`config.mk`:
```
export PLATFORM = asap7
export DESIGN_NAME = ras_ctrl
export DESIGN_NICKNAME = d
export VERILOG_FILES = /design/src/rtl/ras_pkg.sv /design/src/rtl/ras_call_decode.sv /design/src/rtl/ras_ctrl.sv
export SDC_FILE = /design/constraint.sdc
export NUM_CORES = 1
export LEC_CHECK = 0
export BUFFER_PORTS_ARGS = -buffer_cell BUFx2_ASAP7_75t_R
export CORE_MARGIN = 1
export CORE_UTILIZATION = 53
export CORNER = WC
export CTS_CLUSTER_DIAMETER = 40
export DETAILED_ROUTE_END_ITERATION = 6
export PLACE_DENSITY = 0.83
export SLEW_MARGIN = 20
export SYNTH_ARGS = -nofsm -noshare
export SYNTH_HDL_FRONTEND = slang
export SYNTH_SLANG_ARGS = --single-unit
```
`constraint.sdc`:
```
# times in ps, capacitances in fF
create_clock -name clk -period 550 [get_ports clk]
set_clock_uncertainty 10 [all_clocks]
set_input_delay 55 -clock clk [delete_from_list [all_inputs] [get_ports clk]]
set_output_delay 55 -clock clk [all_outputs]
set_load 1 [all_outputs]
```
`src/rtl/ras_pkg.sv`:
```
// Shared constants and types for the return-address-stack controller and its call/return decoder.
package ras_pkg;

  localparam logic [6:0] OPC_JAL  = 7'b1101111;
  localparam logic [6:0] OPC_JALR = 7'b1100111;
  localparam logic [4:0] LINK_X1  = 5'd1;
  localparam logic [4:0] LINK_X5  = 5'd5;

  typedef enum logic [1:0] {
    NONE,
    PUSH,
    POP,
    POP_PUSH
  } ras_op_t;

  typedef enum logic {
    IDLE,
    SECOND
  } ras_state_t;

  function automatic logic is_link(input logic [4:0] r);
    return (r == LINK_X1) || (r == LINK_X5);
  endfunction

endpackage

```
`src/rtl/ras_call_decode.sv`:
```
// Combinational call/return classifier using the RISC-V link-register hints.
// Optional RV32C classification is enabled by defining RAS_CTRL_COMPRESSED_EN.
module ras_call_decode
  import ras_pkg::*;
(
  input  logic [31:0] instr,
  output ras_op_t     op,
  output logic [2:0]  ret_off
);

  logic [6:0] opcode;
  logic [4:0] rd;
  logic [4:0] rs1;
  logic       rd_l;
  logic       rs1_l;
  logic       unused_imm;

  assign opcode     = instr[6:0];
  assign rd         = instr[11:7];
  assign rs1        = instr[19:15];
  assign rd_l       = is_link(rd);
  assign rs1_l      = is_link(rs1);
  assign unused_imm = ^{instr[31:20], instr[14:12]};

  always_comb begin
    op      = NONE;
    ret_off = 3'd4;
    if (instr[1:0] == 2'b11) begin
      if (opcode == OPC_JAL) begin
        op = rd_l ? PUSH : NONE;
      end else if (opcode == OPC_JALR) begin
        case ({rd_l, rs1_l})
          2'b01:   op = POP;
          2'b10:   op = PUSH;
          2'b11:   op = (rd == rs1) ? PUSH : POP_PUSH;
          default: op = NONE;
        endcase
      end
    end
`ifdef RAS_CTRL_COMPRESSED_EN
    else begin
      ret_off = 3'd2;
      if (instr[1:0] == 2'b01 && instr[15:13] == 3'b001) begin
        op = PUSH;  // C.JAL implicitly links x1
      end else if (instr[1:0] == 2'b10 && instr[15:13] == 3'b100 &&
                   instr[6:2] == 5'd0 && rd != 5'd0) begin
        // rd field holds rs1 here; C.JALR links x1, C.JR does not link
        if (instr[12]) begin
          op = (rd == LINK_X5) ? POP_PUSH : PUSH;
        end else if (rd_l) begin
          op = POP;
        end
      end
    end
`endif
  end

endmodule

```
`src/rtl/ras_ctrl.sv`:
```
// Fetch-side RAS controller: registered push/pop pulses, occupancy tracking, return-target prediction.
// Define RAS_CTRL_COMPRESSED_EN to also classify RV32C calls/returns (handled in ras_call_decode).
module ras_ctrl
  import ras_pkg::*;
#(
  parameter int DEPTH = 32,
  parameter int XLEN  = 32
) (
  input  logic            clk,
  input  logic            reset_n,
  input  logic            in_valid,
  output logic            in_ready,
  input  logic [XLEN-1:0] in_pc,
  input  logic [31:0]     in_instr,
  input  logic            flush,
  output logic            ras_push,
  output logic            ras_pop,
  output logic [XLEN-1:0] ras_pc_in,
  input  logic [XLEN-1:0] ras_pc_out,
  output logic            pred_valid,
  output logic [XLEN-1:0] pred_target
);

  localparam int CW = $clog2(DEPTH + 1);
  localparam logic [CW-1:0] FULL = CW'(DEPTH);

  ras_op_t         op;
  logic [2:0]      ret_off;
  logic [XLEN-1:0] ret;

  ras_state_t      state_reg, state_next;
  logic [CW-1:0]   count_reg, count_next;
  logic            push_reg, push_next;
  logic            pop_reg, pop_next;
  logic [XLEN-1:0] ret_reg, ret_next;
  logic [XLEN-1:0] pc_in_reg, pc_in_next;

  ras_call_decode u_decode (
    .instr   (in_instr),
    .op      (op),
    .ret_off (ret_off)
  );

  assign ret = in_pc + XLEN'(ret_off);

  always_comb begin
    state_next = state_reg;
    push_next  = 1'b0;
    pop_next   = 1'b0;
    ret_next   = ret_reg;
    pc_in_next = pc_in_reg;
    count_next = count_reg;
    if (flush) begin
      state_next = IDLE;
    end else begin
      case (state_reg)
        IDLE: begin
          if (in_valid) begin
            ret_next = ret;
            case (op)
              PUSH: begin
                push_next  = 1'b1;
                pc_in_next = ret;
              end
              POP:      pop_next = (count_reg != '0);
              POP_PUSH: begin
                pop_next   = (count_reg != '0);
                state_next = SECOND;
              end
              default: ;
            endcase
          end
        end
        SECOND: begin
          push_next  = 1'b1;
          pc_in_next = ret_reg;
          state_next = IDLE;
        end
        default: state_next = IDLE;
      endcase
    end
    // Count tracks pulses as they are committed; the stack overwrites when full.
    if (push_next && count_reg != FULL) begin
      count_next = count_reg + 1'b1;
    end else if (pop_next) begin
      count_next = count_reg - 1'b1;
    end
  end

  always_ff @(posedge clk) begin
    if (!reset_n) begin
      state_reg <= IDLE;
      count_reg <= '0;
      push_reg  <= 1'b0;
      pop_reg   <= 1'b0;
      ret_reg   <= '0;
      pc_in_reg <= '0;
    end else begin
      state_reg <= state_next;
      count_reg <= count_next;
      push_reg  <= push_next;
      pop_reg   <= pop_next;
      ret_reg   <= ret_next;
      pc_in_reg <= pc_in_next;
    end
  end

  assign in_ready    = reset_n && (state_reg == IDLE);
  assign ras_push    = push_reg;
  assign ras_pop     = pop_reg;
  assign ras_pc_in   = pc_in_reg;
  assign pred_valid  = pop_reg;
  assign pred_target = pop_reg ? ras_pc_out : '0;

endmodule

```
; ---- After elaboration in Yosys (flattened, before gate mapping)
; Index checks and enable logic that the tools add are counted.
[totals]
register_bits = 73
in_bits = 100
output_inout_bits = 68
wordCells = 62
[op_classes]
add_sub_neg = 3
n_eq_ne = 17
muxes = 23
n_bitwise = 3
reduce_logical = 10
[ops]
columns = op, n
row1 = 32-bit two-way mux, 3
row2 = 32-bit case mux with 2 select lines, 1
row3 = "32-bit by 3-bit adder with 32-bit output, second input constant", 1
row4 = "7-bit == test, second input constant", 2
row5 = 6-bit two-way mux, 2
row6 = "2-bit == test, second input constant", 5
row7 = "5-bit by 1-bit == test with 1-bit output, second input constant", 2
row8 = "5-bit by 3-bit == test with 1-bit output, second input constant", 2
row9 = 1-bit two-way mux, 10
row10 = 2-bit two-way mux, 4
row11 = "6-bit by 1-bit adder with 6-bit output, second input constant", 1
row12 = "6-bit != test, second input constant", 1
row13 = 2-bit case mux with 3 select lines, 1
row14 = 3-bit AND reduction, 2
row15 = 6-bit nonzero test, 1
row16 = "6-bit by 1-bit subtractor with 6-bit output, second input constant", 1
row17 = 5-bit == test, 1
row18 = "2-bit by 1-bit == test with 1-bit output, second input constant", 2
row19 = 1-bit case mux with 2 select lines, 2
row20 = 2-bit OR reduction, 2
row21 = 1-bit inverter, 3
row22 = 1-bit logical AND, 2
row23 = 1-bit logical OR, 2
row24 = "2-bit by 1-bit != test with 1-bit output, second input constant", 1
row25 = 2 further kinds, 2

; ---- Logic depth before layout (Yosys ltp)
; Gate-level depths: netlist of run 1.
[depth]
word_depth = 15
depth_mapped = 8
ltp_nobuf = 7

; ---- Hierarchy
; A second synthesis of run 1 with hierarchy kept.
[unflattened]
cells_unflattened = 557
hier_area_um2 = 67.272
[by_module_without_submodules]
columns = module, n_inst, cells_per_inst, area_each_um2, seq_area_each_um2
row1 = ras_ctrl, 1, 533, 65.143, 21.287
row2 = ras_call_decode, 1, 24, 2.129, 0.000

; ---- Worst setup path before layout of run 1
; Ideal clock, no wire load.
[synth_timing]
kind = register to register
startpoint = reg state_reg
endpoint = reg count_reg[1]
setup_ps = 28.1
arrival_time_ps = 424.8
required_time_ps = 511.9
setup_slack_ps = 87.0
path_stages_with_launch = 9
n_path_buf = 2
period_less_slack_ps = 463.0
cell_sequence = DFFHQNx1 > BUFx2 > INVx1 > OR3x1 > BUFx2 > OR5x1 > OA21x2 > XOR2x2 > AND2x2
[synth_via]
elab_chain_cells = 5
elab_cells_between_ends = 8
classes_between = mux (5) / bitwise (1) / reduce/logical (2)
[synth_lines]
columns = item, line
row1 = from (decl), ras_ctrl.sv:31  ; ras_state_t state_reg, state_next;
row2 = from (signal assigned), ras_ctrl.sv:99  ; state_reg <= state_next;
row3 = 1-bit inverter, --
row4 = 1-bit case mux with 2 select lines, ras_ctrl.sv:56  ; case (state_reg)
row5 = 1-bit two-way mux, ras_ctrl.sv:53  ; if (flush) begin
row6 = 1-bit logical AND, ras_ctrl.sv:83  ; if (push_next && count_reg != FULL) begin
row7 = 6-bit two-way mux / 2-bit nonzero test (equally long branches), --
row8 = to (signal assigned), ras_ctrl.sv:100  ; count_reg <= count_next;
row9 = to (decl), ras_ctrl.sv:32  ; logic [CW-1:0] count_reg, count_next;
; Several ways; a longest one is shown, not always the timed one.
; A chain may end at the register's enable or synchronous reset.

; ---- Worst setup path after layout of run 1
[layout_timing]
startpoint = reg state_reg
endpoint = reg count_reg[3]
; The elaborated chain is that of the path after synthesis.

==> results of run 1 <==
worst max-delay path, cell delays in order, from the launching register on:
cell	delay [ps]
DFFHQNx1	89
BUFx2	80
AND3x1	77
AND4x1	76
AO21x1	44
OA211x2	43
OA31x2	40
power groups by stage:
stage | logic [µW] | registers [µW] | clock network, µW
floorplan | 23.6 | 135 | 0
global placement | 31.7 | 135 | 0
detailed placement | 32.2 | 135 | 0
CTS | 32.4 | 131 | 73.5
global route | 34.2 | 131 | 77.6
finish | 32.7 | 131 | 73.0
routing by layer:
metal	vias up	track usage, %
M1	2057	-
M7	-	0
M4	130	2.80
M5	0	4.85
M6	0	0
M2	2620	18.6
M3	280	19.8
logic make-up (layout without fill, tap and decap cells):
logic type             count (synthesis)  in the layout
AND/OR/NAND/NOR                      214            214
buffers and inverters                123            237
AO/OA/AOI/OAI                        115            115
flip-flops                            73             73
XOR/XNOR                              33             33
cell type report:
class | instances | share of cell area, %
clock inverters | 4 | 0.467
well taps | 82 | 3.06
inverters | 57 | 3.21
repair buffers | 166 | 15.9
clock buffers | 10 | 1.33
flip-flops and latches | 73 | 27.3
multi-input cells | 362 | 48.7
worst paths after layout:
path | from | endpoint | slack (ps) | depth (start not counted)
max | state_reg$_SDFF_PP0_ | count_reg[3]$_SDFFE_PN0P_ | 68 | 6
min | in_valid | state_reg$_SDFF_PP0_ | 14 | 3
max reg2reg | state_reg$_SDFF_PP0_ | count_reg[3]$_SDFFE_PN0P_ | 68 | 6
min reg2reg | ras_pc_in[21]$_SDFFE_PN0P_ | ras_pc_in[21]$_SDFFE_PN0P_ | 105 | 3
layout by cell type, fill, tap and decap left out, types with 4 or more instances in the layout:
cell      Yosys  final
AND3x1       29     29
NOR2x1        7      7
AO21x1       28     28
XNOR2x2      11     11
XOR2x2       21     21
OA211x2      58     58
AND2x2       69     69
BUFx4         0      9
AND4x1       13     13
DFFHQNx1     73     73
BUFx2        62    160
OR4x1         4      4
OR2x2         4      4
OR3x1         6      6
OA21x2       20     20
AND4x2        5      5
NAND2x1      66     66
INVx1        57     56
metrics by stage:
step	util, %	setup WS [ps]	cell area, µm²	total power [µW]
final	63.1	68.5	78.0	236
after global routing	63.1	55.7	78.0	242
after CTS	63.0	71.3	77.9	236
after detailed placement	61.8	27.0	76.5	168
after global placement	61.6	31.6	76.2	167
after floorplan	-	87.0	66.7	159
repair_timing:
item	CTS	global route
hold buffers	0	2
endpoints found under the setup margin	0	0
endpoints found under the hold margin	0	2
setup buffers	0	0
==> flow_summary.ini, run 1 <==
[min_path]
hold_path_class = in -> reg

[pwr]
ir_drop_v = 0.00207
p_per_area_nw_per_um2 = 3030
p_leak_uw = 1.12
power_frac_seq_pct = 55.3
clockPowerShare_pct = 30.9
combPwrFrac_pct = 13.8
swShare_pct = 25.8
p_sw_uw = 60.9
p_int_uw = 174

[drt]
drc_errors = 0
wl_m4_um = 103
ant_nets = 0
wl_m2_um = 477
top_layer_used = M5
drtPass1Iterations = 4
wire_per_inst_um = 1.83
wl_um = 1380
m3_length_um = 684
vias = 5087
viasPerCell = 6.75
drt_iter0_markers = 119

[logic_synthesis]
syn-mean-instance-area_um2 = 0.120
synth_top_area_share_pct = 31.9
synth_comb_area_leader = simple AND/OR/NAND/NOR gates
synth_ff_type = DFFHQNx1
synth.distinct_cells = 33
synth-simple-area-share_pct = 30.2
async_flop_share_pct = 0
yosysSeqAreaShare_pct = 31.9
synth_fa_ha_area_share_pct = 0
yosysTopAreaCell = DFFHQNx1
yosysMostFrequentCell = DFFHQNx1
yosys_warnings = 1
synth.area.top_cells = DFFHQNx1, OA211x2, AND2x2
synth_xor_xnor_area_share_pct = 7.95
netlist_area_um2 = 66.7
syn-instance-count = 558
synthesis.nets = 658
synth_compound_area_share_pct = 18.8
synthTopCellsByCount = DFFHQNx1, AND2x2, NAND2x1
synth-seq-cells = 73

[status]
status = finished clean

[cts]
post_cts_resized = 0
cts_sinks = 73
cts_tree = built
clk_pin_slew_ps = 34
root_buffer = BUFx4
clock_path_buffers = 2
clock_latency_ps = 91
cts_buffers = 9
htree_levels = 3

[finish]
areaGrowthSynthToFinish_pct = 17.0
nets = 769
regArea_um2 = 21.3
multi_input_area_um2 = 38.0
final_cells = 754
final_layout_size_suffix_gt1_share_pct = 55.8
fill_cells = 663
antenna_cells = 0

[setup_path]
worst-path-max-fanout = 18
critPathCaptureType = register
start_kind = register
crit_type = reg -> reg
required_ps = 611
cp.arrival_ps = 542

[global_route]
grt_pass1_vias = 4950
grt_pass1_wl_um = 2190
grt_max_degree = 63
grt_usage_pct = 9.41
overflow = 0

[timing]
slew_headroom_pct = 24.7
setup_viol = 0
finalHoldViolations = 0
rsz0062_at_grt = false
slew_viol_final = 0
min_period_ps = 482
timing.final.crit_share_pct = 87.5
fmax_ghz = 2.08
whs_ps = 14.2
setup_tns_ps = 0
worst_slew_pin_slew_ps = 241

[place]
gp_congestion = 0.574
portBuffers = 152
dp_hpwl_um = 1060
placed_cells = 738

[job]
cap_violations = 0

[floorplan]
num_rows = 41
chipWidth_um = 13.2
pin_count = 168
dieArea_um2 = 175
floorplan.initialDensity_pct = 53.9
coreArea_um2 = 124
die_y_um = 13.2
(Power assumes the default switching activity.)
==> run 2, diff against run 1 <==
--- a/config.mk
+++ b/config.mk
@@ -5,13 +5,13 @@
 export SDC_FILE = /design/constraint.sdc
 export NUM_CORES = 1
 export LEC_CHECK = 0
-export BUFFER_PORTS_ARGS = -buffer_cell BUFx2_ASAP7_75t_R
 export CORE_MARGIN = 1
-export CORE_UTILIZATION = 53
+export CORE_UTILIZATION = 60
 export CORNER = WC
 export CTS_CLUSTER_DIAMETER = 40
 export DETAILED_ROUTE_END_ITERATION = 6
-export PLACE_DENSITY = 0.83
+export DONT_BUFFER_PORTS = 1
+export PLACE_DENSITY = 0.78
 export SLEW_MARGIN = 20
 export SYNTH_ARGS = -nofsm -noshare
 export SYNTH_HDL_FRONTEND = slang
==> run 2 against run 1 <==
Compared with the run above: final cell count decreased by 16%; maximum frequency decreased by 2.5%; die area decreased by 10%; global-route usage increased by 0.48 points; critical path depth unchanged; clock power increased by 15%; largest power group unchanged; design area decreased by 11%; first-iteration DRC count increased by 40%; wire length decreased by 4.6%; clock-buffer cell count increased by 6; register-to-register slack got worse by 12 ps; critical endpoint is now ras_pc_in[22]$_SDFFE_PN0P_; sequential power about the same.
==> flow_summary.ini, run 2 (same netlist as run 1, synthesis figures left out) <==
[place]
dp_hpwl_um = 907
place_ws_ps = 31.3
portBuffers = 0
gp_congestion = 0.547

[cts]
htree_levels = 3
cts_sinks = 73
clock_latency_ps = 98
root_buffer = BUFx2
clk_pin_slew_ps = 55
clock_path_buffers = 2
postCtsSetupRepairBufs = 0
cts_buffers = 9
cts_tree = built

[drt]
drc_errors = 0
drt_iter0_markers = 167
wire_per_inst_um = 2.07
drtPass1Iterations = 4
viasPerCell = 7.42
wl_um = 1310
vias = 4703
ant_nets = 0

[finish]
areaGrowthSynthToFinish_pct = 4.50
final_layout_size_suffix_gt1_share_pct = 46.8
final_common_cell = DFFHQNx1
final_cell_mix = DFFHQNx1, AND2x2, NAND2x1
fill_cells = 564
nets = 653
antenna_cells = 0

[floorplan]
dieArea_um2 = 157
floorplan.initialDensity_pct = 62.1
coreArea_um2 = 107
die_y_um = 12.5
num_rows = 38
chipWidth_um = 12.5
pin_count = 168

[global_route]
overflow = 0
grt_pass1_wl_um = 2070
grt_usage_pct = 9.88
grt_max_degree = 74
grt_pass1_vias = 4371

[setup_path]
critPathCaptureType = register
start_kind = register
required_ps = 637
r2r_start = state_reg$_SDFF_PP0_
worst-path-max-fanout = 28
crit_type = reg -> reg
reg2regPathDepth = 6
timing.rr.end = ras_pc_in[22]$_SDFFE_PN0P_
cp.arrival_ps = 581
rrSetupSlack_ps = 56

[timing]
slew_viol_final = 0
finalHoldViolations = 0
layout_setup_ws_ps = 56.1
timing.final.crit_share_pct = 89.8
setup_tns_ps = 0
fmax_ghz = 2.02
whs_ps = 10.1
setup_viol = 0
worst_slew_pin_slew_ps = 223
slew_headroom_pct = 30.3
rsz0062_at_grt = false
min_period_ps = 494

[status]
status = finished clean

[job]
cap_violations = 0

[pwr]
p_leak_uw = 0.928
ir_drop_v = 0.00148
p_per_area_nw_per_um2 = 3440

[min_path]
holdPathEnd = ras_pc_in[26]$_SDFFE_PN0P_
min_path_cells = 2
min-delay-start = reset_n
hold_path_class = in -> reg
## run 2: metrics by stage
step	instances	total power, µW	utilization, %	instance area, µm²
finish	634	240	64.9	69.7
floorplan	558	159	-	66.7
CTS	623	240	64.1	68.9
detailed placement	576	155	60.3	64.8
global placement	574	154	60.1	64.5
global route	634	247	64.9	69.7
## run 2: worst max-delay path, cell delays in order, from the launching register on
cell,delay [ps]
DFFHQNx1,108
NOR2x1,41
OR4x1,64
OA22x2,90
AND2x2,75
OA211x2,65
OR2x2,37
## run 2: routing by layer
layer  routed length (µm)  vias up  global-route usage, %
M3                    598      356                   18.8
M7                      0        -                      0
M6                      0        0                      0
M4                    145      101                   4.68
M2                    477     2416                   20.9
M1                      -     1828                      -
M5                     93        2                   4.32
## run 2: cell type report
class / instances / area, µm² / share of cell area, %
repair buffers: 50 / 3.92 / 5.63
multi-input cells: 362 / 38.0 / 54.6
well taps: 76 / 2.22 / 3.18
clock buffers: 16 / 1.75 / 2.51
inverters: 57 / 2.51 / 3.60
flip-flops and latches: 73 / 21.3 / 30.5
## run 2: worst max path at each step
stage	cells past startpoint	slack [ps]	start	endpoint
floorplan	8	87	state_reg$_SDFF_PP0_	count_reg[1]$_SDFFE_PN0P_
global placement	7	36	in_instr[1]	ras_pc_in[22]$_SDFFE_PN0P_
detailed placement	7	31	in_instr[1]	ras_pc_in[22]$_SDFFE_PN0P_
CTS	6	58	state_reg$_SDFF_PP0_	ras_pc_in[22]$_SDFFE_PN0P_
global route	6	41	state_reg$_SDFF_PP0_	ras_pc_in[22]$_SDFFE_PN0P_
finish	6	56	state_reg$_SDFF_PP0_	ras_pc_in[22]$_SDFFE_PN0P_
## run 2: report_power, final
group	switching [µW]	internal, µW	leakage [µW]	total [µW]
clock	41.7	42.2	0.0292	83.9
sequential	2.89	127	0.191	130
combinational	10.4	14.5	0.708	25.6
## run 2: repair_timing
action | 4_1_cts | 5_1_grt
endpoints found under the hold margin | 72 | 10
hold buffers | 31 | 11
setup endpoints to repair | 0 | 0
==> run 3, diff against run 2 <==
--- a/config.mk
+++ b/config.mk
@@ -5,7 +5,8 @@
 export SDC_FILE = /design/constraint.sdc
 export NUM_CORES = 1
 export LEC_CHECK = 0
-export CORE_MARGIN = 1
+export ABC_AREA = 1
+export CORE_MARGIN = 2.5
 export CORE_UTILIZATION = 60
 export CORNER = WC
 export CTS_CLUSTER_DIAMETER = 40
==> run 3 against run 2 <==
Compared with the run above: core utilization rose by 1.8 points; largest power group unchanged; sequential share of layout area fell by 2.7 points; critical endpoint is now count_reg[5]$_SDFFE_PN0P_; critical path type unchanged; clock-buffer cell count is 4 lower; combinational power rose by 27%; via count grew 7.8%; global-route usage decreased by 2.2 points; clock power grew 14%; synthesized area is 8.1% higher; synthesized cell count rose by 7.5%; design area rose by 9.9%.
==> flow_summary.ini, run 3 <==
[logic_synthesis]
synth-simple-area-share_pct = 26.8
syn-instance-count = 600
yosysMostFrequentCell = INVx1
syn-mean-instance-area_um2 = 0.120
synth_xor_xnor_area_share_pct = 7.62
synth.area.top_cells = DFFHQNx1, OA21x2, NAND2x1
netlist_area_um2 = 72.1
yosys_warnings = 1
synthesis.nets = 700
synth_top_area_share_pct = 29.5
synth_ff_type = DFFHQNx1
async_flop_share_pct = 0
yosysTopAreaCell = DFFHQNx1
synth.distinct_cells = 35
synth_fa_ha_area_share_pct = 0.182
synthTopCellsByCount = INVx1, DFFHQNx1, NAND2x1
synth_compound_area_share_pct = 26.1
yosysSeqAreaShare_pct = 29.5
synth-seq-cells = 73
synth_comb_area_leader = simple AND/OR/NAND/NOR gates

[setup_path]
slowest_delay_ps = 96
r2r_start = count_reg[2]$_SDFFE_PN0P_
timing.rr.end = count_reg[5]$_SDFFE_PN0P_
crit_type = reg -> reg
start_kind = register
cp.arrival_ps = 546
worst-path-max-fanout = 10
crit_slowest_cell = DFFHQNx1
reg2regPathDepth = 10
cp-endpoint = count_reg[5]$_SDFFE_PN0P_
critPathCaptureType = register
startpoint = count_reg[2]$_SDFFE_PN0P_
crit_chain = AND2x2 -> AND4x1 -> NAND2x1 -> NAND2x2 -> XOR2x2 -> NAND2x1 -> OAI21x1 -> NOR2x1 -> OAI21x1 -> AOI21x1
required_ps = 605
rrSetupSlack_ps = 60

[finish]
antenna_cells = 0
multi_input_area_um2 = 43.7
final_layout_size_suffix_gt1_share_pct = 38.4
regArea_um2 = 21.3
final_cells = 693
nets = 710
fill_cells = 569
final_common_cell = INVx1
final_cell_mix = INVx1, DFFHQNx1, NAND2x1
areaGrowthSynthToFinish_pct = 6.25

[global_route]
grt_pass1_wl_um = 2570
grt_pass1_vias = 4636
overflow = 0
grt_usage_pct = 7.65
grt_max_degree = 46

[job]
cap_violations = 0

[status]
status = finished clean

[timing]
rsz0062_at_grt = false
timing.final.crit_share_pct = 89.2
finalHoldViolations = 0
setup_viol = 0
fmax_ghz = 2.04
setup_tns_ps = 0
slew_headroom_pct = 33.6
slew_viol_final = 0
min_period_ps = 490
worst_slew_pin_slew_ps = 212

[drt]
drt_iter0_markers = 91
vias = 5068
wire_per_inst_um = 2.43
ant_nets = 0
drtPass1Iterations = 2
drc_errors = 0
wl_um = 1690
viasPerCell = 7.31

[cts]
cts_tree = built
clock_path_buffers = 2
post_cts_resized = 0
clk_pin_slew_ps = 40
cts_sinks = 73
root_buffer = BUFx4
cts_buffers = 9
clock_latency_ps = 91
htree_levels = 3

[floorplan]
chipWidth_um = 16.0
die_y_um = 16.0
pin_count = 168
coreArea_um2 = 115
num_rows = 39
floorplan.initialDensity_pct = 62.8
dieArea_um2 = 255

[pwr]
p_per_area_nw_per_um2 = 3360
p_leak_uw = 0.978
total_power_uw = 258
ir_drop_v = 0.00227

[place]
placed_cells = 646
portBuffers = 0
dp_hpwl_um = 1290
gp_congestion = 0.543

[min_path]
hold_path_class = in -> reg
-- run 3: cell count changes after synthesis, sizes merged, moves of 5 or more --
cell    before  now
OA211       58   18
OA21        20   55
AOI21        2   35
NOR2         7   37
INV         57   83
AND2        69   47
BUF         66   46
OAI21        1   19
AND4        18    4
AND3        30   20
AOI221       0    8
NOR3         0    7
NAND3        3    9
AND5         6    1
-- run 3: layout make-up --
cell class / count / area share (%)
multi-input cells: 398 / 57.1
flip-flops and latches: 73 / 27.8
clock inverters: 4 / 0.476
repair buffers: 45 / 4.57
clock buffers: 12 / 2.19
inverters: 83 / 4.89
well taps: 78 / 2.97
-- run 3: critical path, delay by kind of cell (launching register included) --
family                    cells  cell delay, ps
and+or+nand+nor               6             237
DFF                           1              96
xor gates and xnor gates      1              62
AOI/OAI and AO/OA             3              56
-- run 3: where the power goes --
group	total (µW)	switching, µW	internal [µW]
logic	32.4	16.1	15.5
clock network	95.8	46.6	49.1
registers	130	2.11	127
-- run 3: how the worst min path moves through the flow --
stage,start,slack (ps),cells past startpoint,to
after floorplan,in_pc[24],60,2,ret_reg[24]$_SDFFE_PN0P_
after global placement,in_pc[24],63,2,ret_reg[24]$_SDFFE_PN0P_
after detailed placement,in_pc[24],64,2,ret_reg[24]$_SDFFE_PN0P_
after CTS,in_pc[5],0.6,3,ret_reg[5]$_SDFFE_PN0P_
after global routing,in_pc[18],0.9,3,ras_pc_in[18]$_SDFFE_PN0P_
final,in_pc[16],2,3,ras_pc_in[16]$_SDFFE_PN0P_
-- run 3: layer usage --
| metal | global-route usage [%] | wire, µm | up-vias |
|---|---|---|---|
| M4 | 4.23 | 243 | 65 |
| M5 | 3.65 | 123 | 0 |
| M1 | - | - | 1948 |
| M3 | 12.9 | 687 | 368 |
| M6 | 0 | 0 | 0 |
| M7 | 0 | 0 | - |
| M2 | 17.1 | 632 | 2687 |
-- run 3: cells by family after synthesis --
| family | after synthesis |
|---|---|
| AOI/OAI and AO/OA | 167 |
| adders and majority gates | 1 |
| xor gates and xnor gates | 34 |
| buffers and inverters | 129 |
| DFF | 73 |
| and+or+nand+nor | 196 |
-- run 3: per-stage QoR --
step / hold WS (ps) / cell area [µm²] / utilization [%] / setup slack, ps
2_1_floorplan: 60.2 / 72.1 / - / 92.8
3_3_place_gp: 63.0 / 72.0 / 62.7 / 67.4
3_5_place_dp: 63.7 / 72.3 / 62.9 / 60.3
4_1_cts: 0.599 / 76.5 / 66.6 / 59.4
5_1_grt: 0.884 / 76.6 / 66.7 / 42.4
6_report: 1.98 / 76.6 / 66.7 / 59.5
-- run 3: timing repair --
action	in CTS	in global routing
setup buffers	0	0
hold buffers	29	2
endpoints found under the hold margin	55	2
